File: src/rtl/bubble_sort_ctrl.sv
// Bubble-sort sequencing controller: serially loads N words, sorts them in
// place with one compare-swap per clock on a shared comparator, then streams
// the sorted set out with valid/ready handshaking.
module bubble_sort_ctrl #(
   parameter int WIDTH   = 4,
   parameter int N       = 4,
   parameter bit DESCEND = 1'b0
) (
   input  logic             CLK,
   input  logic             RST,
   input  logic             in_valid,
   output logic             in_ready,
   input  logic [WIDTH-1:0] in_data,
   output logic             out_valid,
   input  logic             out_ready,
   output logic [WIDTH-1:0] out_data,
   output logic             out_last,
   output logic             busy,
   output logic [7:0]       swap_count
);

   localparam int            IW       = (N > 2) ? $clog2(N) : 1;
   localparam logic [IW-1:0] LAST_IDX = IW'(N - 1);
   localparam logic [IW-1:0] LAST_CMP = IW'(N - 2);

   typedef enum logic [1:0] {
      LOAD = 2'd0,
      SORT = 2'd1,
      OUT  = 2'd2
   } state_t;

   state_t           r_state;
   state_t           w_state_nxt;
   logic [WIDTH-1:0] r_mem [N];
   logic [IW-1:0]    r_wr_idx;
   logic [IW-1:0]    r_rd_idx;
   logic [IW-1:0]    r_pass;
   logic [IW-1:0]    r_cmp;
   logic             r_swapped;
   logic [7:0]       r_swap_count;

   logic [IW-1:0]    w_cmp_nxt;
   logic [WIDTH-1:0] w_lo;
   logic [WIDTH-1:0] w_hi;
   logic             w_swap;
   logic             w_pass_end;

   // Shared comparator on the adjacent pair selected by the compare index
   always_comb begin
      w_cmp_nxt  = r_cmp + IW'(1);
      w_lo       = r_mem[r_cmp];
      w_hi       = r_mem[w_cmp_nxt];
      w_swap     = DESCEND ? (w_lo < w_hi) : (w_lo > w_hi);
      w_pass_end = (r_cmp == (LAST_CMP - r_pass));
   end

   // State register
   always_ff @(posedge CLK) begin
      if (RST) r_state <= LOAD;
      else     r_state <= w_state_nxt;
   end

   // Next-state decode and registered-state output decode; reset forces outputs idle
   always_comb begin
      w_state_nxt = r_state;
      in_ready    = 1'b0;
      out_valid   = 1'b0;
      out_data    = '0;
      out_last    = 1'b0;
      busy        = 1'b0;
      case (r_state)
         LOAD: begin
            in_ready = 1'b1;
            if (in_valid && (r_wr_idx == LAST_IDX)) w_state_nxt = SORT;
         end
         SORT: begin
            busy = 1'b1;
            // The current compare's swap counts toward this pass's flag
            if (w_pass_end && (!(r_swapped || w_swap) || (r_pass == LAST_CMP)))
               w_state_nxt = OUT;
         end
         OUT: begin
            out_valid = 1'b1;
            out_data  = r_mem[r_rd_idx];
            out_last  = (r_rd_idx == LAST_IDX);
            if (out_ready && (r_rd_idx == LAST_IDX)) w_state_nxt = LOAD;
         end
         default: w_state_nxt = LOAD;
      endcase
      if (RST) begin
         in_ready  = 1'b0;
         out_valid = 1'b0;
         out_data  = '0;
         out_last  = 1'b0;
         busy      = 1'b0;
      end
   end

   // Register file: serial load writes, sort swaps both words at the same edge
   always_ff @(posedge CLK) begin
      if (!RST) begin
         if ((r_state == LOAD) && in_valid) begin
            r_mem[r_wr_idx] <= in_data;
         end else if ((r_state == SORT) && w_swap) begin
            r_mem[r_cmp]     <= w_hi;
            r_mem[w_cmp_nxt] <= w_lo;
         end
      end
   end

   // Write/read/pass/compare indices, per-pass swap flag and swap counter
   always_ff @(posedge CLK) begin
      if (RST) begin
         r_wr_idx     <= '0;
         r_rd_idx     <= '0;
         r_pass       <= '0;
         r_cmp        <= '0;
         r_swapped    <= 1'b0;
         r_swap_count <= '0;
      end else begin
         case (r_state)
            LOAD: begin
               r_pass    <= '0;
               r_cmp     <= '0;
               r_swapped <= 1'b0;
               if (in_valid) begin
                  r_wr_idx <= (r_wr_idx == LAST_IDX) ? '0 : r_wr_idx + IW'(1);
               end
            end
            SORT: begin
               if (w_swap) begin
                  r_swapped <= 1'b1;
                  if (r_swap_count != 8'hFF) r_swap_count <= r_swap_count + 8'd1;
               end
               if (w_pass_end) begin
                  r_pass    <= r_pass + IW'(1);
                  r_cmp     <= '0;
                  r_swapped <= 1'b0;
               end else begin
                  r_cmp <= w_cmp_nxt;
               end
            end
            OUT: begin
               if (out_ready) begin
                  if (r_rd_idx == LAST_IDX) begin
                     r_rd_idx     <= '0;
                     r_swap_count <= '0;
                  end else begin
                     r_rd_idx <= r_rd_idx + IW'(1);
                  end
               end
            end
            default: begin
               r_wr_idx <= '0;
               r_rd_idx <= '0;
            end
         endcase
      end
   end

   assign swap_count = r_swap_count;

endmodule

File: config.mk
export PLATFORM = ihp-sg13g2
export DESIGN_NAME = bubble_sort_ctrl
export DESIGN_NICKNAME = d
export VERILOG_FILES = /design/src/rtl/bubble_sort_ctrl.sv
export SDC_FILE = /design/constraint.sdc
export NUM_CORES = 1
export LEC_CHECK = 0
export ABC_CLOCK_PERIOD_IN_PS = 1500
export BUFFER_PORTS_ARGS = -buffer_cell sg13g2_buf_4
export CORE_MARGIN = 20
export CORE_UTILIZATION = 50
export DETAILED_ROUTE_END_ITERATION = 6
export PLACE_DENSITY = 0.71
export REMOVE_ABC_BUFFERS = 1
export SLEW_MARGIN = 20
export SYNTH_ARGS = -nofsm -noshare
export SYNTH_HDL_FRONTEND = slang
export SYNTH_SLANG_ARGS = --single-unit
File: constraint.sdc
create_clock -name CLK -period 1.5 [get_ports CLK]
set_input_delay 0.15 -clock CLK [delete_from_list [all_inputs] [get_ports CLK]]
set_output_delay 0.15 -clock CLK [all_outputs]
set_load 0.01 [all_outputs]
==> After elaboration in Yosys (flattened, before gate mapping) <==
Memories as Yosys holds them, arrays and structs flattened. A register that Yosys moved wholly into a read port is not among the register bits.
Index checks and enable logic that the tools add are counted.
{ "classes": {"bitwise": 2, "multipliers": 0, "shifts": 0, "n_reduce_logical": 20, "n_eq_ne": 17, "n_mux": 46, "add_sub_neg": 6, "div": 0, "order_cmp": 1} }
{ "op_table": {"columns": ["op", "n"], "rows": [
  ["two-way mux 8 bit", 4],
  ["two-way mux 2 bit", 14],
  ["two-way mux 1 bit", 18],
  ["inequality test 2 bit, second input constant", 8],
  ["one-hot mux 2 bit (2 select lines)", 4],
  ["one-hot mux 8 bit (2 select lines)", 1],
  ["two-way mux 4 bit", 3],
  ["adder 2 x 1 -> 2 bit, second input constant", 4],
  ["adder 8 x 1 -> 8 bit, second input constant", 1],
  ["equality test 2 bit, second input constant", 4],
  ["inequality test 8 bit, second input constant", 1],
  ["AND reduction 2 bit", 4],
  ["one-hot mux 2 bit (3 select lines)", 1],
  ["logical AND 1 bit", 5],
  ["AND reduction 5 bit", 1],
  ["> comparator 4 bit", 1],
  ["nonzero test 2 bit", 2],
  ["OR reduction 2 bit", 2],
  ["OR reduction 4 bit", 1],
  ["inequality test 3 bit, second input constant", 1],
  ["AND reduction 3 bit", 1],
  ["equality test 2 x 1 -> 1 bit, second input constant", 1],
  ["equality test 2 bit", 1],
  ["zero test 2 bit", 1],
  ["6 further kinds", 8]
]} }
{ "word_totals": {"mem_count": 1, "latchBits": 0, "romBits": 0, "word_cells": 100, "ramBits": 16, "regBits": 19, "output_inout_bits": 16} }
{ "mem_list": {"columns": ["name", "depth", "width", "rd", "rd_clocked_by_memory_dff", "write_ports", "line", "text"], "rows": [
  ["r_mem", 4, 4, 3, 2, 2, "34", "logic [WIDTH-1:0] r_mem [N];"]
]} }

==> Longest topological paths before layout <==
Gate-level depths: netlist of run 1.
An unclocked memory read counts as a cell.
{ "depth": {"word_depth": 10, "ltp_mapped": 12, "ltp_nobuf": 8} }

==> Worst setup path before layout of run 1 <==
OpenSTA, ideal clock, no wires.
{ "synth_path": {"kind": "reg2reg", "startpoint": "reg (tool-made name)", "endpoint": "mem r_mem[2][2]", "t_arrival_ps": 1531, "setup_time_ps": 139, "setup_slack_ps": -169, "path_stages_with_launch": 9, "n_path_buf": 1, "period_less_slack_ps": 1669, "t_required_ps": 1361, "path_cell_list": "dfrbpq_1 > mux4_1 > nor2b_1 > nor3_2 > nor3_2 > o21ai_1 > buf_4 > mux2_1 > a221oi_1"} }
{ "synth_rtl": {"columns": ["item", "line"], "rows": [
  ["to (decl)", "34"]
]} }

==> results by group, run 1 <==
Hold path
  • Hold Path Stages: 2
  • Hold Path Class: primary input to flop
  • Hold EP: r_pass[0]
  • Source of the worst hold timing path: RST

Routing
  • # DRC: 0
  • DRT iter0 DRCs: between 200 and 250
  • Wl on Metal2: 7.362 mm
  • Metal4 WL post-DR: approximately 1.3 mm
  • Metal3 wire length: 6.379 mm
  • Final wirelength: between 15 and 20 mm
  • Routed len/inst: approximately 25 µm
  • Post-route ant nets: 0
  • Vias/cell: 6.293
  • DRT Pass-1 Iters: 5
  • Vias: about 3800

Cells and area
  • Fill count: roughly 530
  • N_diodes: 0
  • Non-Filler Instances: between 500 and 600
  • Share of cells above drive strength 1: 0.2060
  • Register area: a little under 0.002 mm²
  • Commonest non-fill, non-tap cells in the layout: buf_1 (118), buf_2 (40), tiehi (39), o21ai_1 (37), buf_4 (35)
  • Post-layout net count: around 610
  • Most common cell after layout, fill and taps aside: buf_1
  • Multi-input gate area: 0.003455 mm²
  • Final Cell Area: 0.007602 mm²
  • Synthesis-to-finish area growth: 34.77%

Global route
  • First-pass GRT wire length: ~23 mm
  • Largest net degree at the start of global routing: 9
  • Initial antenna violation count: 0
  • Vias in the first global route: approximately 3600
  • Total gr overflow: 0
  • GRT Overall Usage: 0.09657

Worst setup path
  • Crit end category: flop
  • Crit path kind: flop to flop
  • R2R cell count: 8
  • Reg-to-reg slack, setup: -0.23 ns
  • Worst EP arrival: 1.82 ns
  • Crit path max fanout: 6
  • Element type at the critical path start: flop
  • Required @ worst endpoint: 1.59 ns
  • Reg-to-reg endpoint: r_mem[2][2]

Clock tree
  • CTS tree: built
  • CTS root buf: buf_4
  • Clk slew on worst S/H paths: 0.05 ns
  • CTS Hold Bufs: 0
  • Clock sink count: 39
  • Inserted Clock Buffers: 9
  • Max Root-Sink Buffers: 2
  • Worst skew pair latency: between 0.2 and 0.25 ns
  • CTS H-tree depth: 3

Die
  • TAP cells: 0
  • Die height: about 150 µm
  • Initial Util: 0.5234
  • Row cnt: 27
  • Io pins: 24
  • Full die area: around 0.021 mm²
  • Die W: ~150 µm
  • Core area: between 0.01 and 0.015 mm²

STA
  • Final hold violation count: 0
  • PnR worst setup slack: -0.2330 ns
  • Final setup fails: 27
  • Unrepaired setup endpoints after global routing: yes
  • Final Max Slew Viols: 0
  • Actual slew at the worst max-slew pin: 0.2889 ns
  • Max-fanout violation count: 0
  • Relative slew margins: 0.8848
  • Final setup skew: slightly below 0.01 ns
  • Setup TNS: -4.408 ns
  • Final min period: around 1.7 ns
  • F_max: ~580 MHz
  • Final period util: 1.155

Logic synthesis
  • Synthesized area: 0.005641 mm²
  • Mapped Cells: 390
  • Synth Register Bits: 39
  • Unique masters post-synth: 35
  • YS warnings: 1
  • Post-synthesis sequential area ratio: 0.3387
  • Mapped Avg Cell Area: around 14 µm²

Placement
  • DP Cell Count: 561
  • DP HPWL: ~11 mm
  • Gpl congestion: ~0.59
  • PortBufs: 23
  • DP Area: approximately 0.0070 mm²

Outcome
  • Status: finished, violations left
  • Violated checks: negative setup slack

Power and ir drop
  • Worst IR drop on VDD: 4.434 mV
  • P_leak: around 240 nW
  • PwrDens: between 400 and 500 mW/mm²

Job
  • Maxcap violations: 0
## worst max path at each step
| stage | startpoint | depth (start not counted) | endpoint |
|---|---|---|---|
| floorplan | r_cmp[1] | 7 | r_mem[2][2] |
| global placement | r_cmp[1] | 8 | r_mem[2][0] |
| detailed placement | flop | 9 | swap_count[0] |
| CTS | flop | 9 | r_mem[2][2] |
| global route | flop | 8 | swap_count[0] |
| finish | flop | 8 | r_mem[2][2] |
## report_power, final
part	switching, W	internal (W)
clock	0.000259	0.000222
sequential	0.0000817	0.00155
combinational	0.000622	0.000529
total	0.000962	0.00231
## layout make-up
cell class | instances | share of cell area
flip-flops and latches | 39 | 0.2530
inverters | 21 | 0.01504
multi-input cells | 300 | 0.4544
clock buffers | 9 | 0.01718
repair buffers | 188 | 0.2224
clock inverters | 1 | 0.0007160
tie cells | 39 | 0.03723
## Yosys cell counts
cell type / number / area (µm²)
nor3_2: 2 / 32.66
o21ai_1: 37 / 335.7
a22oi_1: 13 / 141.0
mux2_1: 9 / 163.3
nand4_1: 15 / 163.3
nor3_1: 20 / 181.4
nand3_1: 22 / 199.6
nor2_1: 37 / 268.5
nand2b_1: 10 / 90.72
buf_16: 1 / 45.36
buf_1: 14 / 101.6
or3_1: 2 / 25.40
or2_1: 5 / 45.36
nand3b_1: 1 / 12.70
nor4_1: 12 / 130.6
and3_2: 1 / 12.70
dfrbpq_1: 39 / 1911
a21oi_1: 19 / 172.4
and4_1: 3 / 43.55
nand2_2: 1 / 10.89
nor2b_1: 8 / 72.58
and2_1: 14 / 127.0
or4_1: 1 / 14.52
a221oi_1: 5 / 72.58
inv_1: 21 / 114.3
tiehi: 1 / 7.258
and3_1: 3 / 38.10
buf_8: 3 / 70.76
a21o_1: 8 / 101.6
xnor2_1: 1 / 14.52
nand2_1: 35 / 254.0
buf_4: 4 / 58.06
mux4_1: 12 / 457.2
buf_2: 7 / 63.50
nor4_2: 4 / 87.09
## critical path: stages (launching register included)
cell	delay [ns]
dfrbpq_2	0.24
mux4_1	0.34
nand2b_1	0.13
and3_2	0.20
nor3_2	0.07
o21ai_1	0.14
buf_2	0.13
mux2_1	0.19
a221oi_1	0.15
## per-layer routing
metal | GRT usage | up-vias | share of wire
Metal4 | 0.006681 | 4 | 0.089
Metal1 | - | 1825 | -
Metal5 | 0 | - | 0.0020
Metal2 | 0.2459 | 1719 | 0.49
Metal3 | 0.1466 | 209 | 0.42
## metrics by stage
| step | total power, W | utilization | worst slack, ns | hold WS (ns) |
|---|---|---|---|---|
| floorplan | 0.002103 | - | -0.4568 | 0.2027 |
| finish | 0.003269 | 0.7054 | -0.2330 | 0.07976 |
| detailed placement | 0.002596 | 0.6507 | -0.2338 | 0.2773 |
| CTS | 0.003190 | 0.6961 | -0.1480 | 0.07101 |
| global placement | 0.002568 | 0.6507 | -0.1992 | 0.2736 |
| global route | 0.003402 | 0.7054 | -0.2782 | 0.06554 |
## cells by family after synthesis
family | count (synthesis) | share of synthesized area
simple gates | 196 | 0.3210
compound gates | 82 | 0.1460
buf+inv | 50 | 0.08042
flops | 39 | 0.3387
mux | 21 | 0.1100
xor+xnor | 1 | 0.002573
other cells | 1 | 0.001287
## timing repair
action / CTS / global route
resized for setup: 45 / 15
setup endpoints to repair: 27 / 33
setup buffers: 24 / 11
pin swaps: 39 / 30
Power figures use the tool's default switching activity.
==> run 2: changes to the inputs <==
--- a/config.mk
+++ b/config.mk
@@ -5,12 +5,12 @@
 export SDC_FILE = /design/constraint.sdc
 export NUM_CORES = 1
 export LEC_CHECK = 0
-export ABC_CLOCK_PERIOD_IN_PS = 1500
+export ABC_CLOCK_PERIOD_IN_PS = 1650
 export BUFFER_PORTS_ARGS = -buffer_cell sg13g2_buf_4
 export CORE_MARGIN = 20
 export CORE_UTILIZATION = 50
 export DETAILED_ROUTE_END_ITERATION = 6
-export PLACE_DENSITY = 0.71
+export PLACE_DENSITY = 0.69
 export REMOVE_ABC_BUFFERS = 1
 export SLEW_MARGIN = 20
 export SYNTH_ARGS = -nofsm -noshare
==> constraint.sdc (replaced) <==
create_clock -name CLK -period 1.65 [get_ports CLK]
set_input_delay 0.165 -clock CLK [delete_from_list [all_inputs] [get_ports CLK]]
set_output_delay 0.165 -clock CLK [all_outputs]
set_load 0.01 [all_outputs]
==> run 2 against run 1 <==
Net effect:
- the flow still finishes with violations (negative setup slack)
- worst setup slack improved by 0.16 ns
- critical path depth rose by 2
- die area did not move
- sequential power fell by 9%
- critical path type unchanged
- routed wire length fell by 7.7%
- maximum frequency rose by 0.68%
- clock skew rose by 0.0012 ns
- critical endpoint is now r_mem[3][2]
- flip-flop and latch count did not move
- largest power group unchanged
- via count fell by 4.7%
- clock power fell by 9.8%
- clock-buffer cell count did not move
- power fell by 14%
==> results by group, run 2 (synthesized netlist as in run 1, its figures left out) <==
STA
  • Unrepaired setup endpoints after global routing: yes (unchanged)
  • Final min period: 1.721 ns (was 1.733 ns)
  • Final setup skew: 0.01106 ns (was 0.009829 ns)
  • Final Max Slew Viols: 0 (unchanged)
  • Actual slew at the worst max-slew pin: 0.2713 ns (was 0.2889 ns)
  • Max-fanout violation count: 0 (unchanged)
  • Final period util: 1.043 (was 1.155)
  • Final hold violation count: 0 (unchanged)
  • Relative slew margins: 0.8918 (was 0.8848)
  • F_max: 580.9 MHz (was 577.0 MHz)
  • Final setup fails: 21 (was 27)
  • PnR worst setup slack: -0.07139 ns (was -0.2330 ns)
  • Setup TNS: -0.7577 ns (was -4.408 ns)

Placement
  • DP Area: 0.006717 mm² (was 0.007013 mm²)
  • DP HPWL: 11.03 mm (was 11.49 mm)
  • PortBufs: 23 (unchanged)
  • Place WS: -0.1395 ns (was -0.2338 ns)
  • Gpl congestion: 0.4759 (was 0.5880)

Cells and area
  • Synthesis-to-finish area growth: 26.12% (was 34.77%)
  • Post-layout net count: 561 (was 606)
  • Final Cell Area: 0.007114 mm² (was 0.007602 mm²)
  • N_diodes: 0 (unchanged)
  • Most common cell after layout, fill and taps aside: buf_1 (unchanged)
  • Register area: 0.001925 mm² (was 0.001923 mm²)
  • Multi-input gate area: 0.003397 mm² (was 0.003455 mm²)
  • Layout Utilization: 0.6601 (was 0.7054)
  • Share of cells above drive strength 1: 0.1667 (was 0.2060)
  • Fill count: 567 (was 533)
  • Commonest non-fill, non-tap cells in the layout: buf_1 (96), tiehi (39), o21ai_1 (37) (was buf_1 (118), buf_2 (40), tiehi (39), o21ai_1 (37), buf_4 (35))

Die
  • Core area: 0.01078 mm² (unchanged)
  • Die W: 146.2 µm (unchanged)
  • TAP cells: 0 (unchanged)
  • Die height: 146.2 µm (unchanged)
  • Initial Util: 0.5234 (unchanged)
  • Full die area: 0.02138 mm² (unchanged)
  • Io pins: 24 (unchanged)
  • Row cnt: 27 (unchanged)

Routing
  • Vias/cell: 6.487 (was 6.293)
  • Final wirelength: 13.95 mm (was 15.11 mm)
  • Routed len/inst: 25.27 µm (was 25.31 µm)
  • DRT Pass-1 Iters: 5 (unchanged)
  • Vias: 3581 (was 3757)
  • Post-route ant nets: 0 (unchanged)
  • # DRC: 0 (unchanged)
  • DRT iter0 DRCs: 218 (was 215)

Worst setup path
  • Crit end category: flop (unchanged)
  • CP Cell Sequence: mux4_1 > buf_2 > nand2b_1 > and4_1 > nor4_2 > o21ai_1 > buf_1 > mux2_1 > buf_2 > o21ai_1 (was mux4_1 > nand2b_1 > and3_2 > nor3_2 > o21ai_1 > buf_2 > mux2_1 > a221oi_1)
  • Worst EP arrival: 1.83 ns (was 1.82 ns)
  • Worst path max stage delay: 0.30 ns (was 0.34 ns)
  • Crit path kind: flop to flop (unchanged)
  • R2R cell count: 10 (was 8)
  • Crit path max fanout: 4 (was 6)
  • Required @ worst endpoint: 1.75 ns (was 1.59 ns)
  • Reg-to-reg endpoint: r_mem[3][2] (was r_mem[2][2])
  • Element type at the critical path start: flop (unchanged)
  • Reg-to-reg slack, setup: -0.07 ns (was -0.23 ns)
  • Slowest CP cell: mux4_1 (unchanged)

Global route
  • Vias in the first global route: 3400 (was 3554)
  • Largest net degree at the start of global routing: 9 (unchanged)
  • Total gr overflow: 0 (unchanged)
  • GRT Overall Usage: 0.08868 (was 0.09657)
  • First-pass GRT wire length: 21.68 mm (was 23.32 mm)
  • Initial antenna violation count: 0 (unchanged)

Clock tree
  • Inserted Clock Buffers: 9 (unchanged)
  • Max Root-Sink Buffers: 2 (unchanged)
  • CTS Hold Bufs: 0 (unchanged)
  • CTS root buf: buf_4 (unchanged)
  • CTS tree: built (unchanged)
  • Clock sink count: 39 (unchanged)
  • Clk slew on worst S/H paths: 0.04 ns (was 0.05 ns)
  • Worst skew pair latency: 0.24 ns (was 0.23 ns)
  • CTS H-tree depth: 3 (unchanged)

Hold path
  • Hold Path Class: primary input to flop (unchanged)
  • Hold Path Stages: 2 (unchanged)
  • Source of the worst hold timing path: RST (unchanged)

Outcome
  • Violated checks: negative setup slack (unchanged)
  • Status: finished, violations left (unchanged)

Job
  • Maxcap violations: 0 (unchanged)

Power and ir drop
  • PwrDens: 394.3 mW/mm² (was 430.0 mW/mm²)
  • P_leak: 262.9 nW (was 241.3 nW)
  • Worst IR drop on VDD: 5.394 mV (was 4.434 mV)
-- run 2: changes by cell type in the layout (fill, tap and decap cells not counted), moves of 2 or more --
cell	delta
nor3_1	+4
nor4_1	+2
buf_8	-4
nor4_2	-2
buf_1	-22
nor3_2	-4
nor2_2	-2
nor2_1	+2
buf_2	-18
-- run 2: cell type report --
class	count	share of cell area
clock buffer	9	0.01836
clock inverter	1	0.0007651
inverter	21	0.01607
multi-input combinational	300	0.4774
sequential	39	0.2706
tie	39	0.03979
timing repair buffer	143	0.1770
-- run 2: routing by layer --
layer | GRT usage | wire (µm)
Metal5 | 0 | 0
Metal4 | 0.0004310 | 983
Metal3 | 0.1367 | 6063
Metal2 | 0.2289 | 6902
-- run 2: metrics by stage --
stage	total power [W]	hold WS (ns)	instances
final	0.002805	0.09903	552
after global routing	0.002921	0.08165	552
after CTS	0.002741	0.08381	544
after detailed placement	0.002270	0.3005	528
after global placement	0.002248	0.2838	528
after floorplan	0.001912	0.2177	399
-- run 2: repair_timing --
action / 4_1_cts / 5_1_grt
setup buffers: 6 / 9
resized for setup: 14 / 22
pin swaps: 8 / 29
endpoints found under the setup margin: 26 / 27
-- run 2: worst max path at each step --
stage	from	end	slack, ns	cells past startpoint
final	flop	r_mem[3][2]	-0.07	10
after global routing	flop	swap_count[0]	-0.15	10
after CTS	flop	r_mem[2][2]	-0.05	9
after detailed placement	flop	r_mem[2][2]	-0.14	8
after global placement	flop	r_mem[2][2]	-0.11	8
after floorplan	r_cmp[1]	r_mem[2][2]	-0.31	7
-- run 2: worst max-delay path, delay by kind of cell (launching register included) --
kind / cells / cell delay (ns)
muxes: 2 / 0.47
buffers and inverters: 3 / 0.33
and+or+nand+nor: 3 / 0.31
AOI/OAI and AO/OA: 2 / 0.24
DFF: 1 / 0.24
-- run 2: power breakdown --
group / internal [W] / switching [W]
clock: 0.000202 / 0.000232
sequential: 0.00142 / 0.0000770
combinational: 0.000387 / 0.000490
==> run 3: changes to the inputs <==
--- a/config.mk
+++ b/config.mk
@@ -5,12 +5,12 @@
 export SDC_FILE = /design/constraint.sdc
 export NUM_CORES = 1
 export LEC_CHECK = 0
-export ABC_CLOCK_PERIOD_IN_PS = 1650
+export ABC_CLOCK_PERIOD_IN_PS = 1440
 export BUFFER_PORTS_ARGS = -buffer_cell sg13g2_buf_4
 export CORE_MARGIN = 20
 export CORE_UTILIZATION = 50
 export DETAILED_ROUTE_END_ITERATION = 6
-export PLACE_DENSITY = 0.69
+export PLACE_DENSITY = 0.71
 export REMOVE_ABC_BUFFERS = 1
 export SLEW_MARGIN = 20
 export SYNTH_ARGS = -nofsm -noshare
==> constraint.sdc (replaced) <==
create_clock -name CLK -period 1.44 [get_ports CLK]
set_input_delay 0.144 -clock CLK [delete_from_list [all_inputs] [get_ports CLK]]
set_output_delay 0.144 -clock CLK [all_outputs]
set_load 0.01 [all_outputs]
==> run 3 against run 2 <==
Net effect:
- the flow still finishes with violations (negative setup slack)
- non-clock buffer count increased by 65
- power increased by 25%
- combinational power increased by 51%
- die area unchanged
- largest cell class unchanged
==> results by group, run 3 (synthesized netlist as in run 1, its figures left out) <==
Outcome
  • Status: finished, violations left (unchanged)
  • Violated checks: negative setup slack (unchanged)

Die
  • Io pins: 24 (unchanged)
  • Die W: 146.2 µm (unchanged)
  • Die height: 146.2 µm (unchanged)
  • Core area: 0.01078 mm² (unchanged)
  • TAP cells: 0 (unchanged)
  • Initial Util: 0.5234 (unchanged)
  • Full die area: 0.02138 mm² (unchanged)
  • Row cnt: 27 (unchanged)

Clock tree
  • CTS tree: built (unchanged)
  • Inserted Clock Buffers: 9 (unchanged)
  • CTS root buf: buf_4 (unchanged)
  • CTS H-tree depth: 3 (unchanged)
  • Clock sink count: 39 (unchanged)
  • Clk slew on worst S/H paths: 0.05 ns (was 0.04 ns)
  • Max Root-Sink Buffers: 2 (unchanged)
  • CTS Hold Bufs: 0 (unchanged)
  • Worst skew pair latency: 0.23 ns (was 0.24 ns)

Placement
  • PortBufs: 23 (unchanged)
  • Place WS: -0.3529 ns (was -0.1395 ns)
  • Gpl congestion: 0.5177 (was 0.4759)
  • DP Area: 0.007163 mm² (was 0.006717 mm²)
  • DP HPWL: 11.52 mm (was 11.03 mm)

Power and ir drop
  • PwrDens: 442.6 mW/mm² (was 394.3 mW/mm²)
  • P_leak: 231.4 nW (was 262.9 nW)
  • Worst IR drop on VDD: 8.519 mV (was 5.394 mV)

STA
  • Final setup fails: 27 (was 21)
  • Worst hold slack: 0.09119 ns (was 0.09903 ns)
  • Unrepaired setup endpoints after global routing: yes (unchanged)
  • Max-fanout violation count: 0 (unchanged)
  • Relative slew margins: 0.8580 (was 0.8918)
  • PnR worst setup slack: -0.2768 ns (was -0.07139 ns)
  • Final setup skew: 0.01187 ns (was 0.01106 ns)
  • Actual slew at the worst max-slew pin: 0.3561 ns (was 0.2713 ns)
  • Final hold violation count: 0 (unchanged)
  • Setup TNS: -5.929 ns (was -0.7577 ns)
  • F_max: 582.5 MHz (was 580.9 MHz)
  • Final Max Slew Viols: 0 (unchanged)
  • Final min period: 1.717 ns (was 1.721 ns)
  • Final period util: 1.192 (was 1.043)

Cells and area
  • Fill count: 490 (was 567)
  • Share of cells above drive strength 1: 0.2253 (was 0.1667)
  • Commonest non-fill, non-tap cells in the layout: buf_1 (131), tiehi (39), buf_2 (38), o21ai_1 (37), buf_4 (37) (was buf_1 (96), tiehi (39), o21ai_1 (37))
  • Synthesis-to-finish area growth: 40.62% (was 26.12%)
  • Final Cell Area: 0.007933 mm² (was 0.007114 mm²)
  • Post-layout net count: 626 (was 561)
  • Most common cell after layout, fill and taps aside: buf_1 (unchanged)
  • N_diodes: 0 (unchanged)

Worst setup path
  • Launch point of the worst reg-to-reg path: r_cmp[1]
  • Worst path max stage delay: 0.25 ns (was 0.30 ns)
  • Critical path buffers and inverters: 2 (was 3)
  • CP most frequent cell: o21ai_1
  • R2R cell count: 9 (was 10)
  • Required @ worst endpoint: 1.53 ns (was 1.75 ns)
  • CP Cell Sequence: mux4_1 > nand3b_1 > and4_1 > nor4_2 > o21ai_1 > buf_8 > buf_1 > mux2_1 > o21ai_1 (was mux4_1 > buf_2 > nand2b_1 > and4_1 > nor4_2 > o21ai_1 > buf_1 > mux2_1 > buf_2 > o21ai_1)
  • Crit path max fanout: 8 (was 4)
  • Crit end category: flop (unchanged)
  • Reg-to-reg endpoint: r_mem[3][0] (was r_mem[3][2])
  • Slowest CP cell: mux4_1 (unchanged)
  • Top Family by Delay on Critical Path: simple AND/OR/NAND/NOR gates (was multiplexers)
  • Reg-to-reg slack, setup: -0.28 ns (was -0.07 ns)
  • Crit path kind: flop to flop (unchanged)
  • Worst EP arrival: 1.81 ns (was 1.83 ns)
  • Element type at the critical path start: flop (unchanged)

Routing
  • # DRC: 0 (unchanged)
  • Vias/cell: 6.201 (was 6.487)
  • DRT iter0 DRCs: 300 (was 218)
  • Vias: 3826 (was 3581)
  • Final wirelength: 15.23 mm (was 13.95 mm)
  • Post-route ant nets: 0 (unchanged)
  • DRT Pass-1 Iters: 4 (was 5)
  • Routed len/inst: 24.69 µm (was 25.27 µm)

Hold path
  • Hold Path Class: primary input to flop (unchanged)
  • Hold Path Stages: 2 (unchanged)
  • Source of the worst hold timing path: RST (unchanged)

Global route
  • First-pass GRT wire length: 22.92 mm (was 21.68 mm)
  • Initial antenna violation count: 0 (unchanged)
  • Vias in the first global route: 3615 (was 3400)
  • Total gr overflow: 0 (unchanged)
  • Largest net degree at the start of global routing: 9 (unchanged)
  • GRT Overall Usage: 0.09405 (was 0.08868)

Job
  • Maxcap violations: 0 (unchanged)
-- run 3: stage by stage --
stage	util	instances	total power, W
4_1_cts	0.7091	603	0.003358
2_1_floorplan	-	399	0.002191
6_report	0.7360	617	0.003511
3_5_place_dp	0.6646	578	0.002714
3_3_place_gp	0.6646	578	0.002698
5_1_grt	0.7360	617	0.003645
-- run 3: worst max-delay path by stage --
stage             start  cells past startpoint           to
2_1_floorplan  r_cmp[1]                      7  r_mem[2][2]
3_3_place_gp       flop                      9  r_mem[2][2]
3_5_place_dp   r_cmp[1]                     11  r_mem[0][1]
4_1_cts        r_cmp[1]                      9  r_mem[2][2]
5_1_grt            flop                     10  r_mem[2][2]
6_report       r_cmp[1]                      9  r_mem[3][0]
-- run 3: metal layers --
| metal | global-route usage | vias to the layer above | wire (µm) |
|---|---|---|---|
| Metal2 | 0.2297 | 1741 | 7440 |
| Metal5 | 0 | - | 52 |
| Metal4 | 0.006681 | 7 | 1132 |
| Metal1 | - | 1865 | - |
| Metal3 | 0.1501 | 213 | 6608 |
-- run 3: repair_timing --
item / in CTS / in global routing
resized for setup: 44 / 37
setup endpoints to repair: 30 / 33
setup buffers: 18 / 20
pin swaps: 35 / 40
-- run 3: area by class of cell --
type | instances | area (µm²) | share of cell area
Tie cell | 39 | 283.0 | 0.03568
Inverter | 21 | 116.1 | 0.01464
Sequential cell | 39 | 1920 | 0.2420
Clock buffer | 9 | 130.6 | 0.01647
Multi-Input combinational cell | 300 | 3516 | 0.4433
Clock inverter | 1 | 5.443 | 0.0006862
Timing Repair Buffer | 208 | 1961 | 0.2473
-- run 3: report_power, final --
part	switching (W)	total, W	internal [W]
clock network	0.000274	0.000506	0.000232
registers	0.0000730	0.00169	0.00162
logic	0.000676	0.00132	0.000639
